<file path="config.mk">
export PLATFORM = ihp-sg13g2
export DESIGN_NAME = pipelined_adder
export DESIGN_NICKNAME = d
export VERILOG_FILES = /design/src/rtl/adder_pkg.sv /design/src/rtl/adder_slice.sv /design/src/rtl/pipelined_adder.sv
export SDC_FILE = /design/constraint.sdc
export NUM_CORES = 1
export LEC_CHECK = 0
export BUFFER_PORTS_ARGS = -buffer_cell sg13g2_buf_2
export CAP_MARGIN = 20
export CORE_UTILIZATION = 46
export CTS_BUF_LIST = sg13g2_buf_4 sg13g2_buf_8
export DETAILED_ROUTE_END_ITERATION = 10
export HOLD_SLACK_MARGIN = 0.12
export PLACE_DENSITY_LB_ADDON = 0.3
export SKIP_LAST_GASP = 1
export SLEW_MARGIN = 15
export SYNTH_ARGS = -nofsm -noshare
export SYNTH_HDL_FRONTEND = slang
export SYNTH_SLANG_ARGS = --single-unit
</file>
<file path="constraint.sdc">
create_clock -name clk -period 1.1 [get_ports clk]
set_input_delay 0.055 -clock clk [delete_from_list [all_inputs] [get_ports clk]]
set_output_delay 0.055 -clock clk [all_outputs]
set_load 0.005 [all_outputs]
</file>
<file path="src/rtl/adder_pkg.sv">
// Shared definitions for the pipelined add/subtract unit: op encoding and
// helpers that derive and validate the per-stage slice width.
package adder_pkg;

  localparam logic OP_ADD = 1'b0;
  localparam logic OP_SUB = 1'b1;

  function automatic int seg_width(input int width, input int stages);
    return width / stages;
  endfunction

  // True when the operand width divides evenly into the requested stages.
  function automatic bit split_ok(input int width, input int stages);
    return (stages >= 1) && ((width % stages) == 0);
  endfunction

endpackage

</file>
<file path="src/rtl/adder_slice.sv">
// One SEG-bit combinational adder slice with carry-in and carry-out.
module adder_slice #(
  parameter int SEG = 8
) (
  input  logic [SEG-1:0] a,
  input  logic [SEG-1:0] b,
  input  logic           cin,
  output logic [SEG-1:0] sum,
  output logic           cout
);

  assign {cout, sum} = {1'b0, a} + {1'b0, b} + {{SEG{1'b0}}, cin};

endmodule

</file>
<file path="src/rtl/pipelined_adder.sv">
// Pipelined add/subtract: one SEG-bit slice per stage with the carry rippling
// stage to stage, and a single global advance signal for back-pressure.
module pipelined_adder
  import adder_pkg::*;
#(
  parameter int WIDTH  = 32,
  parameter int STAGES = 4
) (
  input  logic             clk,
  input  logic             rst_n,
  input  logic             in_valid,
  output logic             in_ready,
  input  logic [WIDTH-1:0] in_a,
  input  logic [WIDTH-1:0] in_b,
  input  logic             in_sub,
  output logic             out_valid,
  input  logic             out_ready,
  output logic [WIDTH-1:0] out_sum,
  output logic             out_carry,
  output logic             out_ovf
);

  localparam int SEG  = seg_width(WIDTH, STAGES);
  localparam int LAST = STAGES - 1;

  if (!split_ok(WIDTH, STAGES)) begin : g_bad_split
    $error("pipelined_adder: WIDTH must be a positive multiple of STAGES");
  end

  logic             adv;
  logic [WIDTH-1:0] b_eff;
  logic             cin;

  // NOTE: every variable gets a default before the case so no latch is inferred.
  always_comb begin
    b_eff = in_b;
    cin   = 1'b0;
    case (in_sub)
      OP_ADD:  ;
      OP_SUB: begin
        b_eff = ~in_b;
        cin   = 1'b1;
      end
      default: ;
    endcase
  end

  // The whole pipe moves together; a stalled output freezes every stage.
  assign adv      = ~out_valid | out_ready;
  assign in_ready = adv;

  for (genvar k = 0; k < STAGES; k++) begin : g_stage
    logic [WIDTH-1:k*SEG]   a_src, b_src;
    logic                   c_src, v_src;
    logic [SEG-1:0]         s_seg;
    logic                   c_seg;
    logic                   v_q, c_q;
    logic [(k+1)*SEG-1:0]   sum_q;

    if (k == 0) begin : g_in
      assign a_src = in_a;
      assign b_src = b_eff;
      assign c_src = cin;
      assign v_src = in_valid;

      // NOTE: pipeline data is reset too, so the outputs read 0 after reset.
      always_ff @(posedge clk) begin
        if (!rst_n)   sum_q <= '0;
        else if (adv) sum_q <= s_seg;
      end
    end else begin : g_in
      assign a_src = g_stage[k-1].g_fwd.a_hi_q;
      assign b_src = g_stage[k-1].g_fwd.b_hi_q;
      assign c_src = g_stage[k-1].c_q;
      assign v_src = g_stage[k-1].v_q;

      always_ff @(posedge clk) begin
        if (!rst_n)   sum_q <= '0;
        else if (adv) sum_q <= {s_seg, g_stage[k-1].sum_q};
      end
    end

    adder_slice #(.SEG(SEG)) u_slice (
      .a    (a_src[k*SEG +: SEG]),
      .b    (b_src[k*SEG +: SEG]),
      .cin  (c_src),
      .sum  (s_seg),
      .cout (c_seg)
    );

    // NOTE: sequential state is updated only with non-blocking assignments.
    always_ff @(posedge clk) begin
      if (!rst_n) begin
        v_q <= 1'b0;
        c_q <= 1'b0;
      end else if (adv) begin
        v_q <= v_src;
        c_q <= c_seg;
      end
    end

    if (k < LAST) begin : g_fwd
      logic [WIDTH-1:(k+1)*SEG] a_hi_q, b_hi_q;

      always_ff @(posedge clk) begin
        if (!rst_n) begin
          a_hi_q <= '0;
          b_hi_q <= '0;
        end else if (adv) begin
          a_hi_q <= a_src[WIDTH-1:(k+1)*SEG];
          b_hi_q <= b_src[WIDTH-1:(k+1)*SEG];
        end
      end
    end else begin : g_last
      // Only the operand sign bits survive to the end, for overflow detection.
      logic a_msb_q, b_msb_q;

      always_ff @(posedge clk) begin
        if (!rst_n) begin
          a_msb_q <= 1'b0;
          b_msb_q <= 1'b0;
        end else if (adv) begin
          a_msb_q <= a_src[WIDTH-1];
          b_msb_q <= b_src[WIDTH-1];
        end
      end
    end
  end

  assign out_valid = g_stage[LAST].v_q;
  assign out_sum   = g_stage[LAST].sum_q;
  assign out_carry = g_stage[LAST].c_q;
  assign out_ovf   = (g_stage[LAST].g_last.a_msb_q == g_stage[LAST].g_last.b_msb_q) &
                     (out_sum[WIDTH-1] != g_stage[LAST].g_last.a_msb_q);

endmodule

</file>
### Word-level counts from Yosys, hierarchy flattened

Cells that the tools add are included.

* bits in latches: 0
* bits in read-only memories: 0
* word-level logic and storage cells: 36
* memory bits (writable): 0
* input port bits: 69
* output and inout bits: 36
* register bits after elaboration: 186
* memories: 0

* eq/ne operators: 2
* divide/modulo/power cells: 0
* muxes and demuxes: 2
* reductions and logical operators: 0
* $add $sub $neg: 8
* bitwise operators: 4
* shifts and indexed selects: 0
* multiply operators: 0
* magnitude comparators: 0

Operator list (number)
* 8-bit by 8-bit adder with 9-bit output: 4
* 9-bit by 1-bit adder with 9-bit output: 4
* 32-bit two-way mux: 1
* 32-bit inverter: 1
* 1-bit bitwise AND: 1
* 1-bit equality test: 1
* 1-bit two-way mux: 1
* 1-bit != test: 1
* 1-bit inverter: 1
* 1-bit bitwise OR: 1

### Logic depth before layout (Yosys ltp)

Gate-level depths: netlist of run 1.

* depth after elaboration: 4
* depth in mapped cells: 9
* depth with buffers taken out: 6

### Modules after synthesis

Synthesis of run 1 repeated with hierarchy kept, for this count alone.

* cells, all modules: 968
* area total of the unflattened synthesis: 18439.6 um^2

Modules (own cells, without submodules)
* pipelined_adder: sequential area each 9111.9 um^2, cells an instance 644, instances 1, area an instance 15130.3 um^2
* adder_slice: sequential area each 0.0 um^2, cells an instance 81, instances 4, area an instance 827.3 um^2

### Worst setup path before layout of run 1

No wires, ideal clock.

* path kind: reg2reg
* start point: register g_stage[0].g_fwd.a_hi_q[8] (netlist name)
* end point: register g_stage[1].sum_q[14]
* data required time: 0.972 ns
* clock period less this slack: 1.075 ns
* stages on the path, launching flop included: 7
* library setup time: 0.128 ns
* setup slack: 0.025 ns
* buffers on the path: 0
* arrival time: 0.947 ns
* path through: dfrbpq_1 -> o21ai_1 -> a21oi_2 -> o21ai_1 -> a221oi_1 -> xnor2_1 -> o21ai_1

* word-level cells in the longest chain between the ends: 2

RTL lines
* start, declared: line pipelined_adder.sv:103 `logic [WIDTH-1:(k+1)*SEG] a_hi_q, b_hi_q;`
* start signal, assigned: line pipelined_adder.sv:110 `a_hi_q <= a_src[WIDTH-1:(k+1)*SEG];`
* 8-bit by 8-bit adder with 9-bit output: line adder_slice.sv:12 `assign {cout, sum} = {1'b0, a} + {1'b0, b} + {{SEG{1'b0}}, cin};`
* 9-bit by 1-bit adder with 9-bit output: line adder_slice.sv:12
* end signal, assigned: line pipelined_adder.sv:79 `else if (adv) sum_q <= {s_seg, g_stage[k-1].sum_q};`
* end, declared: line pipelined_adder.sv:58 `logic [(k+1)*SEG-1:0] sum_q;`

Every way passes these cells.
A chain may end at the register's enable or synchronous reset.

### Worst setup path after layout of run 1

* start point: register g_stage[1].g_fwd.b_hi_q[16] (netlist name)
* end point: register g_stage[2].sum_q[21]

* word-level cells in the longest chain between the ends: 2

RTL lines
* start, declared: line pipelined_adder.sv:103
* start signal, assigned: line pipelined_adder.sv:111 `b_hi_q <= b_src[WIDTH-1:(k+1)*SEG];`
* 8-bit by 8-bit adder with 9-bit output: line adder_slice.sv:12
* 9-bit by 1-bit adder with 9-bit output: line adder_slice.sv:12
* end signal, assigned: line pipelined_adder.sv:79
* end, declared: line pipelined_adder.sv:58

Every way passes these cells.

==> impl_metrics.sql, run 1 <==
INSERT INTO impl_metrics (metric_group, metric, value, unit) VALUES
('yosys', 'synth.avg_cell_area', '15.33', 'µm²'),
('final_layout', 'nets', '1703', ''),
('setup_path', 'type_of_origin_of_the_critical_path', 'register', ''),
('sta', 'layout_worst_path_cycle_share', '100.3', '%'),
('placed_design', 'placed_cell_area', '20590', 'µm²'),
('clock_tree', 'insertion_delay', '310', 'ps'),
('placed_design', 'place.detailed.instances', '1516', ''),
('sta', 'setup_ws', '-3.564', 'ps'),
('outcome', 'run_status', 'finished, violations left', ''),
('outcome', 'violations_in_the_final_reports', 'max-fanout violations, negative setup slack', ''),
('grt', 'grt_overflow', '0', ''),
('setup_path', 'cpPeakStageDelay', '190', 'ps'),
('clock_tree', 'number_of_buffers_inserted_during_clock_tree_synthesis', '49', ''),
('setup_path', 'path_common_cell', 'sg13g2_o21ai_1', ''),
('final_layout', 'layout.cells.most_common', 'sg13g2_nand2_1', ''),
('yosys', 'unique_cell_type_count_in_the_yosys_netlist', '31', ''),
('floorplanning', 'floorplan.initialDensity', '46.55', '%'),
('floorplanning', 'chipWidth', '229.7', 'µm'),
('grt', 'grtUsageTotal', '8.389', '%'),
('yosys', 'synth_top_area_share', '52.23', '%'),
('hold_path', 'worstHoldPathType', 'input pin to register', ''),
('yosys', 'synth_seq_area_share', '52.23', '%'),
('drt', 'routed_wl', '33150', 'µm'),
('setup_path', 'ff2ff_setup_slack', '-4', 'ps'),
('sta', 'skew', '8.565', 'ps'),
('final_layout', 'area_growth_syn_to_layout', '32.12', '%'),
('floorplanning', 'fp.dieArea', '52780', 'µm²'),
('clock_tree', 'cts_sinks', '186', ''),
('setup_path', 'path_class', 'register to register', ''),
('yosys', 'yosys_warnings', '1', ''),
('drt', 'metal4_wirelength', '538', 'µm'),
('floorplanning', 'core.rowCount', '51', ''),
('clock_tree', 'cts_max_level', '5', ''),
('sta', 'finalSetupTns', '-3.564', 'ps'),
('drt', 'drtAntennaViolNets', '0', ''),
('sta', 'final_period_minus_worst_setup_slack', '1104', 'ps'),
('job', 'max_cap_violations', '0', ''),
('floorplanning', 'die_height', '229.7', 'µm'),
('final_layout', 'mostFrequentLayoutCells', 'sg13g2_nand2_1, sg13g2_tiehi, sg13g2_dfrbpq_1', ''),
('clock_tree', 'clock_tree_from_tritoncts', 'built', ''),
('floorplanning', 'n_tap_cell', '0', ''),
('grt', 'vias_in_the_first_global_route', '8941', ''),
('drt', 'vias', '8461', ''),
('yosys', 'biggest_area_contributors_in_the_synthesized_netlist', 'sg13g2_dfrbpq_1, sg13g2_nand2_1, sg13g2_a21oi_1', ''),
('sta', 'drv_fanout', '1', ''),
('power_and_ir_drop', 'vdd_drop_max', '22770', 'µV'),
('grt', 'antenna_violations_before_repair', '0', ''),
('final_layout', 'fraction_of_layout_cells_with_a_size_suffix_above_1', '14.77', '%'),
('power_and_ir_drop', 'pwr_density_cell', '706.8', 'nW/µm²'),
('yosys', 'synth_area', '17450', 'µm²'),
('setup_path', 'critPathCaptureType', 'register', ''),
('sta', 'setup_viol_count_final', '1', ''),
('power_and_ir_drop', 'leakagePower', '1033', 'nW'),
('sta', 'timing.hold.ws', '122.8', 'ps'),
('setup_path', 'buffering_stage_count_on_the_worst_path_with_inverters_included', '1', ''),
('setup_path', 'crit_family', 'compound AO/OA/AOI/OAI gates', ''),
('grt', 'pin_count_of_the_biggest_net_entering_global_routing', '17', ''),
('floorplanning', 'ios', '105', ''),
('drt', 'post-route-drc-count', '0', ''),
('setup_path', 'cp_data_required_time', '1280', 'ps'),
('setup_path', 'critical_path.max_fanout', '4', ''),
('setup_path', 'path_depth', '7', ''),
('sta', 'drv_slew', '0', ''),
('final_layout', 'filler_cell_count', '2005', ''),
('setup_path', 'worst_path_max_delay_cell', 'sg13g2_o21ai_1', ''),
('yosys', 'ys_ff_latch', '186', ''),
('sta', 'max_slew.worst_pin.slew', '229.3', 'ps'),
('drt', 'detail_route.wl_per_cell', '20.24', 'µm'),
('drt', 'drt-metal2-wl', '18280', 'µm'),
('grt', 'grt_pass1_wl', '53550', 'µm'),
('sta', 'max_freq', '906.2', 'MHz');
final cells by class:
class	instances	area (µm²)	share of cell area, %
inverter	20	116.1	0.5038
timing repair buffer	346	3631	15.75
clock buffer	49	1156	5.015
clock inverter	6	32.66	0.1417
sequential	186	9123	39.58
multi-input combinational	845	7640	33.15
tie	186	1350	5.857
worst register-to-register path, stage delays in order (launching register included):
cell and delay, ps:
sg13g2_dfrbpq_2 180, sg13g2_o21ai_1 130, sg13g2_a21oi_2 90, sg13g2_o21ai_1 190, sg13g2_buf_1 130, sg13g2_o21ai_1 60
sg13g2_a221oi_1 150, sg13g2_nor3_1 60
logic make-up (layout without fill, tap and decap cells):
group / count (synthesis) / after routing / share of synthesized area [%]
compound gates: 230 / 230 / 12.49
xor+xnor: 77 / 77 / 6.407
buf+inv: 106 / 421 / 4.379
flops: 186 / 186 / 52.23
mux: 2 / 2 / 0.2080
other cells: 1 / 186 / 0.04160
simple gates: 536 / 536 / 24.24
final timing paths:
path	startpoint	endpoint
worst max register to register	g_stage[1].g_fwd.b_hi_q[16]$_SDFFE_PN0P_	g_stage[2].sum_q[21]$_SDFFE_PN0P_
worst min-delay path	rst_n	g_stage[0].sum_q[3]$_SDFFE_PN0P_
worst max-delay path	g_stage[1].g_fwd.b_hi_q[16]$_SDFFE_PN0P_	g_stage[2].sum_q[21]$_SDFFE_PN0P_
worst min register to register	g_stage[2].sum_q[23]$_SDFFE_PN0P_	g_stage[2].sum_q[23]$_SDFFE_PN0P_
repair_timing:
item                       4_1_cts  5_1_grt
hold buffers                    53        0
setup buffers                    8        7
setup endpoints to repair       45       89
gates resized for setup         16       49
pin swaps                        5       34
hold endpoints to repair        54        0
cloned                           0        0
cell usage after synthesis, drive strengths merged (10+ instances only):
library cell    n
a21oi         161
a22oi          11
buf            86
dfrbpq        186
inv            20
nand2         302
nand3          21
nand4          10
nor2          107
nor3           43
o21ai          44
xnor2          29
xor2           48
sequential cells by signal (all words and copies together), names as in the netlist:
signal / flops
g_stage.g_fwd.a_hi_q: 48
g_stage.g_fwd.b_hi_q: 48
g_stage.sum_q: 48
out_sum: 32
g_stage.c_q: 3
g_stage.v_q: 3
g_stage.g_last.a_msb_q: 1
g_stage.g_last.b_msb_q: 1
out_carry: 1
out_valid: 1
report_power, final:
part,switching [mW],total (mW),internal (mW)
sequential,0.167,9.81,9.65
combinational,0.663,1.28,0.620
clock,1.92,5.20,3.28
total,2.75,16.3,13.5
layer usage:
layer	share of wire, %	GRT usage [%]
Metal2	55	20.97
Metal3	43	13.32
Metal4	1.6	0
Metal5	0	0
through the flow:
stage	setup slack (ps)	utilization (%)
finish	-3.564	61.50
global route	-77.83	61.50
CTS	2.143	60.72
detailed placement	-152.6	54.95
global placement	28.51	54.91
floorplan	24.67	-
Note: power is estimated with default switching activity, not from simulation.
==> run 2, diff against run 1 <==
Settings changed: BUFFER_PORTS_ARGS -buffer_cell sg13g2_buf_2 to unset, CORE_UTILIZATION 46 to 45, DONT_BUFFER_PORTS set to 1.
==> impl_metrics.sql, run 2 (synthesis results as in run 1) <==
INSERT INTO impl_metrics (metric_group, metric, value, unit) VALUES
('clock_tree', 'insertion_delay', '310', 'ps'),
('outcome', 'violations_in_the_final_reports', 'max-fanout violations', ''),
('grt', 'vias_in_the_first_global_route', '8681', ''),
('setup_path', 'type_of_origin_of_the_critical_path', 'register', ''),
('setup_path', 'critPathCaptureType', 'register', ''),
('power_and_ir_drop', 'vdd_drop_max', '16820', 'µV'),
('grt', 'grt_pass1_wl', '53010', 'µm'),
('drt', 'routed_wl', '33020', 'µm'),
('grt', 'metal3_usage', '13.16', '%'),
('floorplanning', 'floorplan.initialDensity', '46.10', '%'),
('final_layout', 'nets', '1611', ''),
('grt', 'grt.busiest_layer', 'Metal2', ''),
('sta', 'drv_fanout', '1', ''),
('grt', 'grt_overflow', '0', ''),
('clock_tree', 'ctsRootBufferMaster', 'sg13g2_buf_8', ''),
('sta', 'layout_worst_path_cycle_share', '99.74', '%'),
('drt', 'drtAntennaViolNets', '0', ''),
('final_layout', 'fraction_of_layout_cells_with_a_size_suffix_above_1', '7.827', '%'),
('clock_tree', 'number_of_buffers_inserted_during_clock_tree_synthesis', '49', ''),
('drt', 'via_per_inst', '5.353', ''),
('final_layout', 'mostFrequentLayoutCells', 'sg13g2_nand2_1, sg13g2_tiehi, sg13g2_dfrbpq_1', ''),
('drt', 'detailedRoute.firstPassIterationCount', '5', ''),
('floorplanning', 'n_tap_cell', '0', ''),
('drt', 'post-route-drc-count', '0', ''),
('placed_design', 'placed_cell_area', '19590', 'µm²'),
('clock_tree', 'cts_sinks', '186', ''),
('sta', 'max_slew.worst_pin.slew', '246.1', 'ps'),
('power_and_ir_drop', 'pwr_density_cell', '721.6', 'nW/µm²'),
('outcome', 'run_status', 'finished, violations left', ''),
('drt', 'metal3RoutedLength', '14510', 'µm'),
('sta', 'hold_viol_final', '0', ''),
('hold_path', 'worstHoldPathType', 'input pin to register', ''),
('drt', 'drt-metal2-wl', '17670', 'µm'),
('drt', 'detail_route.wl_per_cell', '21.36', 'µm'),
('final_layout', 'antenna_cells', '0', ''),
('grt', 'grtUsagemetal2', '20.24', '%'),
('floorplanning', 'core_area', '37850', 'µm²'),
('placed_design', 'buffers_added_on_ports', '0', ''),
('power_and_ir_drop', 'leakagePower', '1088', 'nW'),
('setup_path', 'critical_path.max_fanout', '4', ''),
('drt', 'metal4_wirelength', '840', 'µm'),
('grt', 'grtUsageTotal', '8.189', '%'),
('job', 'max_cap_violations', '0', ''),
('floorplanning', 'die_height', '231.9', 'µm'),
('clock_tree', 'clk_path_buf_depth', '3', ''),
('floorplanning', 'core.rowCount', '51', ''),
('setup_path', 'path_class', 'register to register', ''),
('final_layout', 'reg_top3', 'g_stage.g_fwd.a_hi_q x48, g_stage.g_fwd.b_hi_q x48, g_stage.sum_q x48', ''),
('setup_path', 'cp_data_required_time', '1290', 'ps'),
('sta', 'final_period_minus_worst_setup_slack', '1097', 'ps'),
('final_layout', 'finish.instance_area', '22540', 'µm²'),
('sta', 'max_slew_margin', '90.18', '%'),
('floorplanning', 'ios', '105', ''),
('drt', 'vias', '8275', ''),
('sta', 'timing.hold.ws', '94.67', 'ps'),
('final_layout', 'area_growth_syn_to_layout', '29.20', '%'),
('placed_design', 'hpwlAfterDp', '24510', 'µm'),
('drt', 'iteration_0_drc_markers', '379', ''),
('sta', 'max_freq', '911.5', 'MHz'),
('sta', 'drv_slew', '0', ''),
('floorplanning', 'fp.dieArea', '53780', 'µm²'),
('final_layout', 'layout.cells.most_common', 'sg13g2_nand2_1', ''),
('grt', 'global_route_track_usage_on_metal4', '0.1054', '%'),
('final_layout', 'finish.utilization', '59.56', '%'),
('setup_path', 'worstPathArrival', '1280', 'ps'),
('final_layout', 'filler_cell_count', '2035', ''),
('sta', 'setup_viol_count_final', '0', ''),
('sta', 'grt_setup_unrepaired', 'true', ''),
('placed_design', 'place.gp.congestion', '0.5182', ''),
('sta', 'skew', '6.232', 'ps'),
('grt', 'pin_count_of_the_biggest_net_entering_global_routing', '38', ''),
('clock_tree', 'cts_max_level', '5', ''),
('clock_tree', 'clock_tree_from_tritoncts', 'built', ''),
('grt', 'antenna_violations_before_repair', '0', ''),
('floorplanning', 'chipWidth', '231.9', 'µm'),
('clock_tree', 'path_clk_slew', '30', 'ps');
-- run 2: cell count changes in the layout (fill, tap and decap cells not counted), moves of 3 or more --
cell,change
sg13g2_nor3_1,+3
sg13g2_nor3_2,-3
sg13g2_buf_4,+3
sg13g2_buf_2,-118
sg13g2_dlygate4sd3_1,+44
sg13g2_buf_1,-21
-- run 2: path summary, 6_finish.rpt --
path / startpoint / end / slack [ps] / cells past startpoint
worst max register to register: g_stage[1].g_fwd.a_hi_q[16]$_SDFFE_PN0P_ / g_stage[2].sum_q[21]$_SDFFE_PN0P_ / 3 / 7
worst min register to register: g_stage[0].g_fwd.a_hi_q[30]$_SDFFE_PN0P_ / g_stage[0].g_fwd.a_hi_q[30]$_SDFFE_PN0P_ / 290 / 2
worst min-delay path: in_sub / g_stage[0].sum_q[6]$_SDFFE_PN0P_ / 90 / 5
worst max-delay path: g_stage[1].g_fwd.a_hi_q[16]$_SDFFE_PN0P_ / g_stage[2].sum_q[21]$_SDFFE_PN0P_ / 3 / 7
-- run 2: power by group --
part	switching, mW	total [mW]	internal [mW]
clock network	1.91	5.19	3.28
registers	0.177	9.82	9.65
logic	0.607	1.26	0.648
total	2.69	16.3	13.6
-- run 2: what timing repair did --
action	in CTS	in global routing
cloned	0	0
endpoints found under the setup margin	2	102
setup buffers	0	7
gates resized for setup	0	29
pin swaps	0	24
hold buffers	98	2
endpoints found under the hold margin	75	17
-- run 2: worst max-delay path: stages (launching register included) --
cell and delay, ps:
sg13g2_dfrbpq_2 180, sg13g2_o21ai_1 130, sg13g2_a21oi_2 90, sg13g2_o21ai_1 190, sg13g2_buf_1 130, sg13g2_o21ai_1 50, sg13g2_a221oi_1 150, sg13g2_nor3_1 60
-- run 2: through the flow --
stage	TNS [ps]	worst slack [ps]	std cells	power (mW)
after floorplan	0	24.67	1323	10.58
after global placement	0	26.63	1385	10.80
after detailed placement	0	9.826	1385	10.82
after CTS	-28.13	-21.39	1538	16.29
after global routing	-269.0	-78.44	1546	16.80
final	0	2.872	1546	16.27
-- run 2: layer usage --
layer / vias up / share of wire (%)
Metal1: 4521 / -
Metal2: 3614 / 54
Metal3: 140 / 44
Metal4: 0 / 2.5
Metal5: - / 0
-- run 2: cell type report --
class | instances | area (µm²) | area share, %
Sequential cell | 186 | 9125 | 40.48
Tie cell | 186 | 1350 | 5.989
Clock buffer | 49 | 1156 | 5.128
Multi-Input combinational cell | 845 | 7601 | 33.72
Clock inverter | 6 | 32.66 | 0.1449
Timing Repair Buffer | 254 | 3161 | 14.02
Inverter | 20 | 116.1 | 0.5152
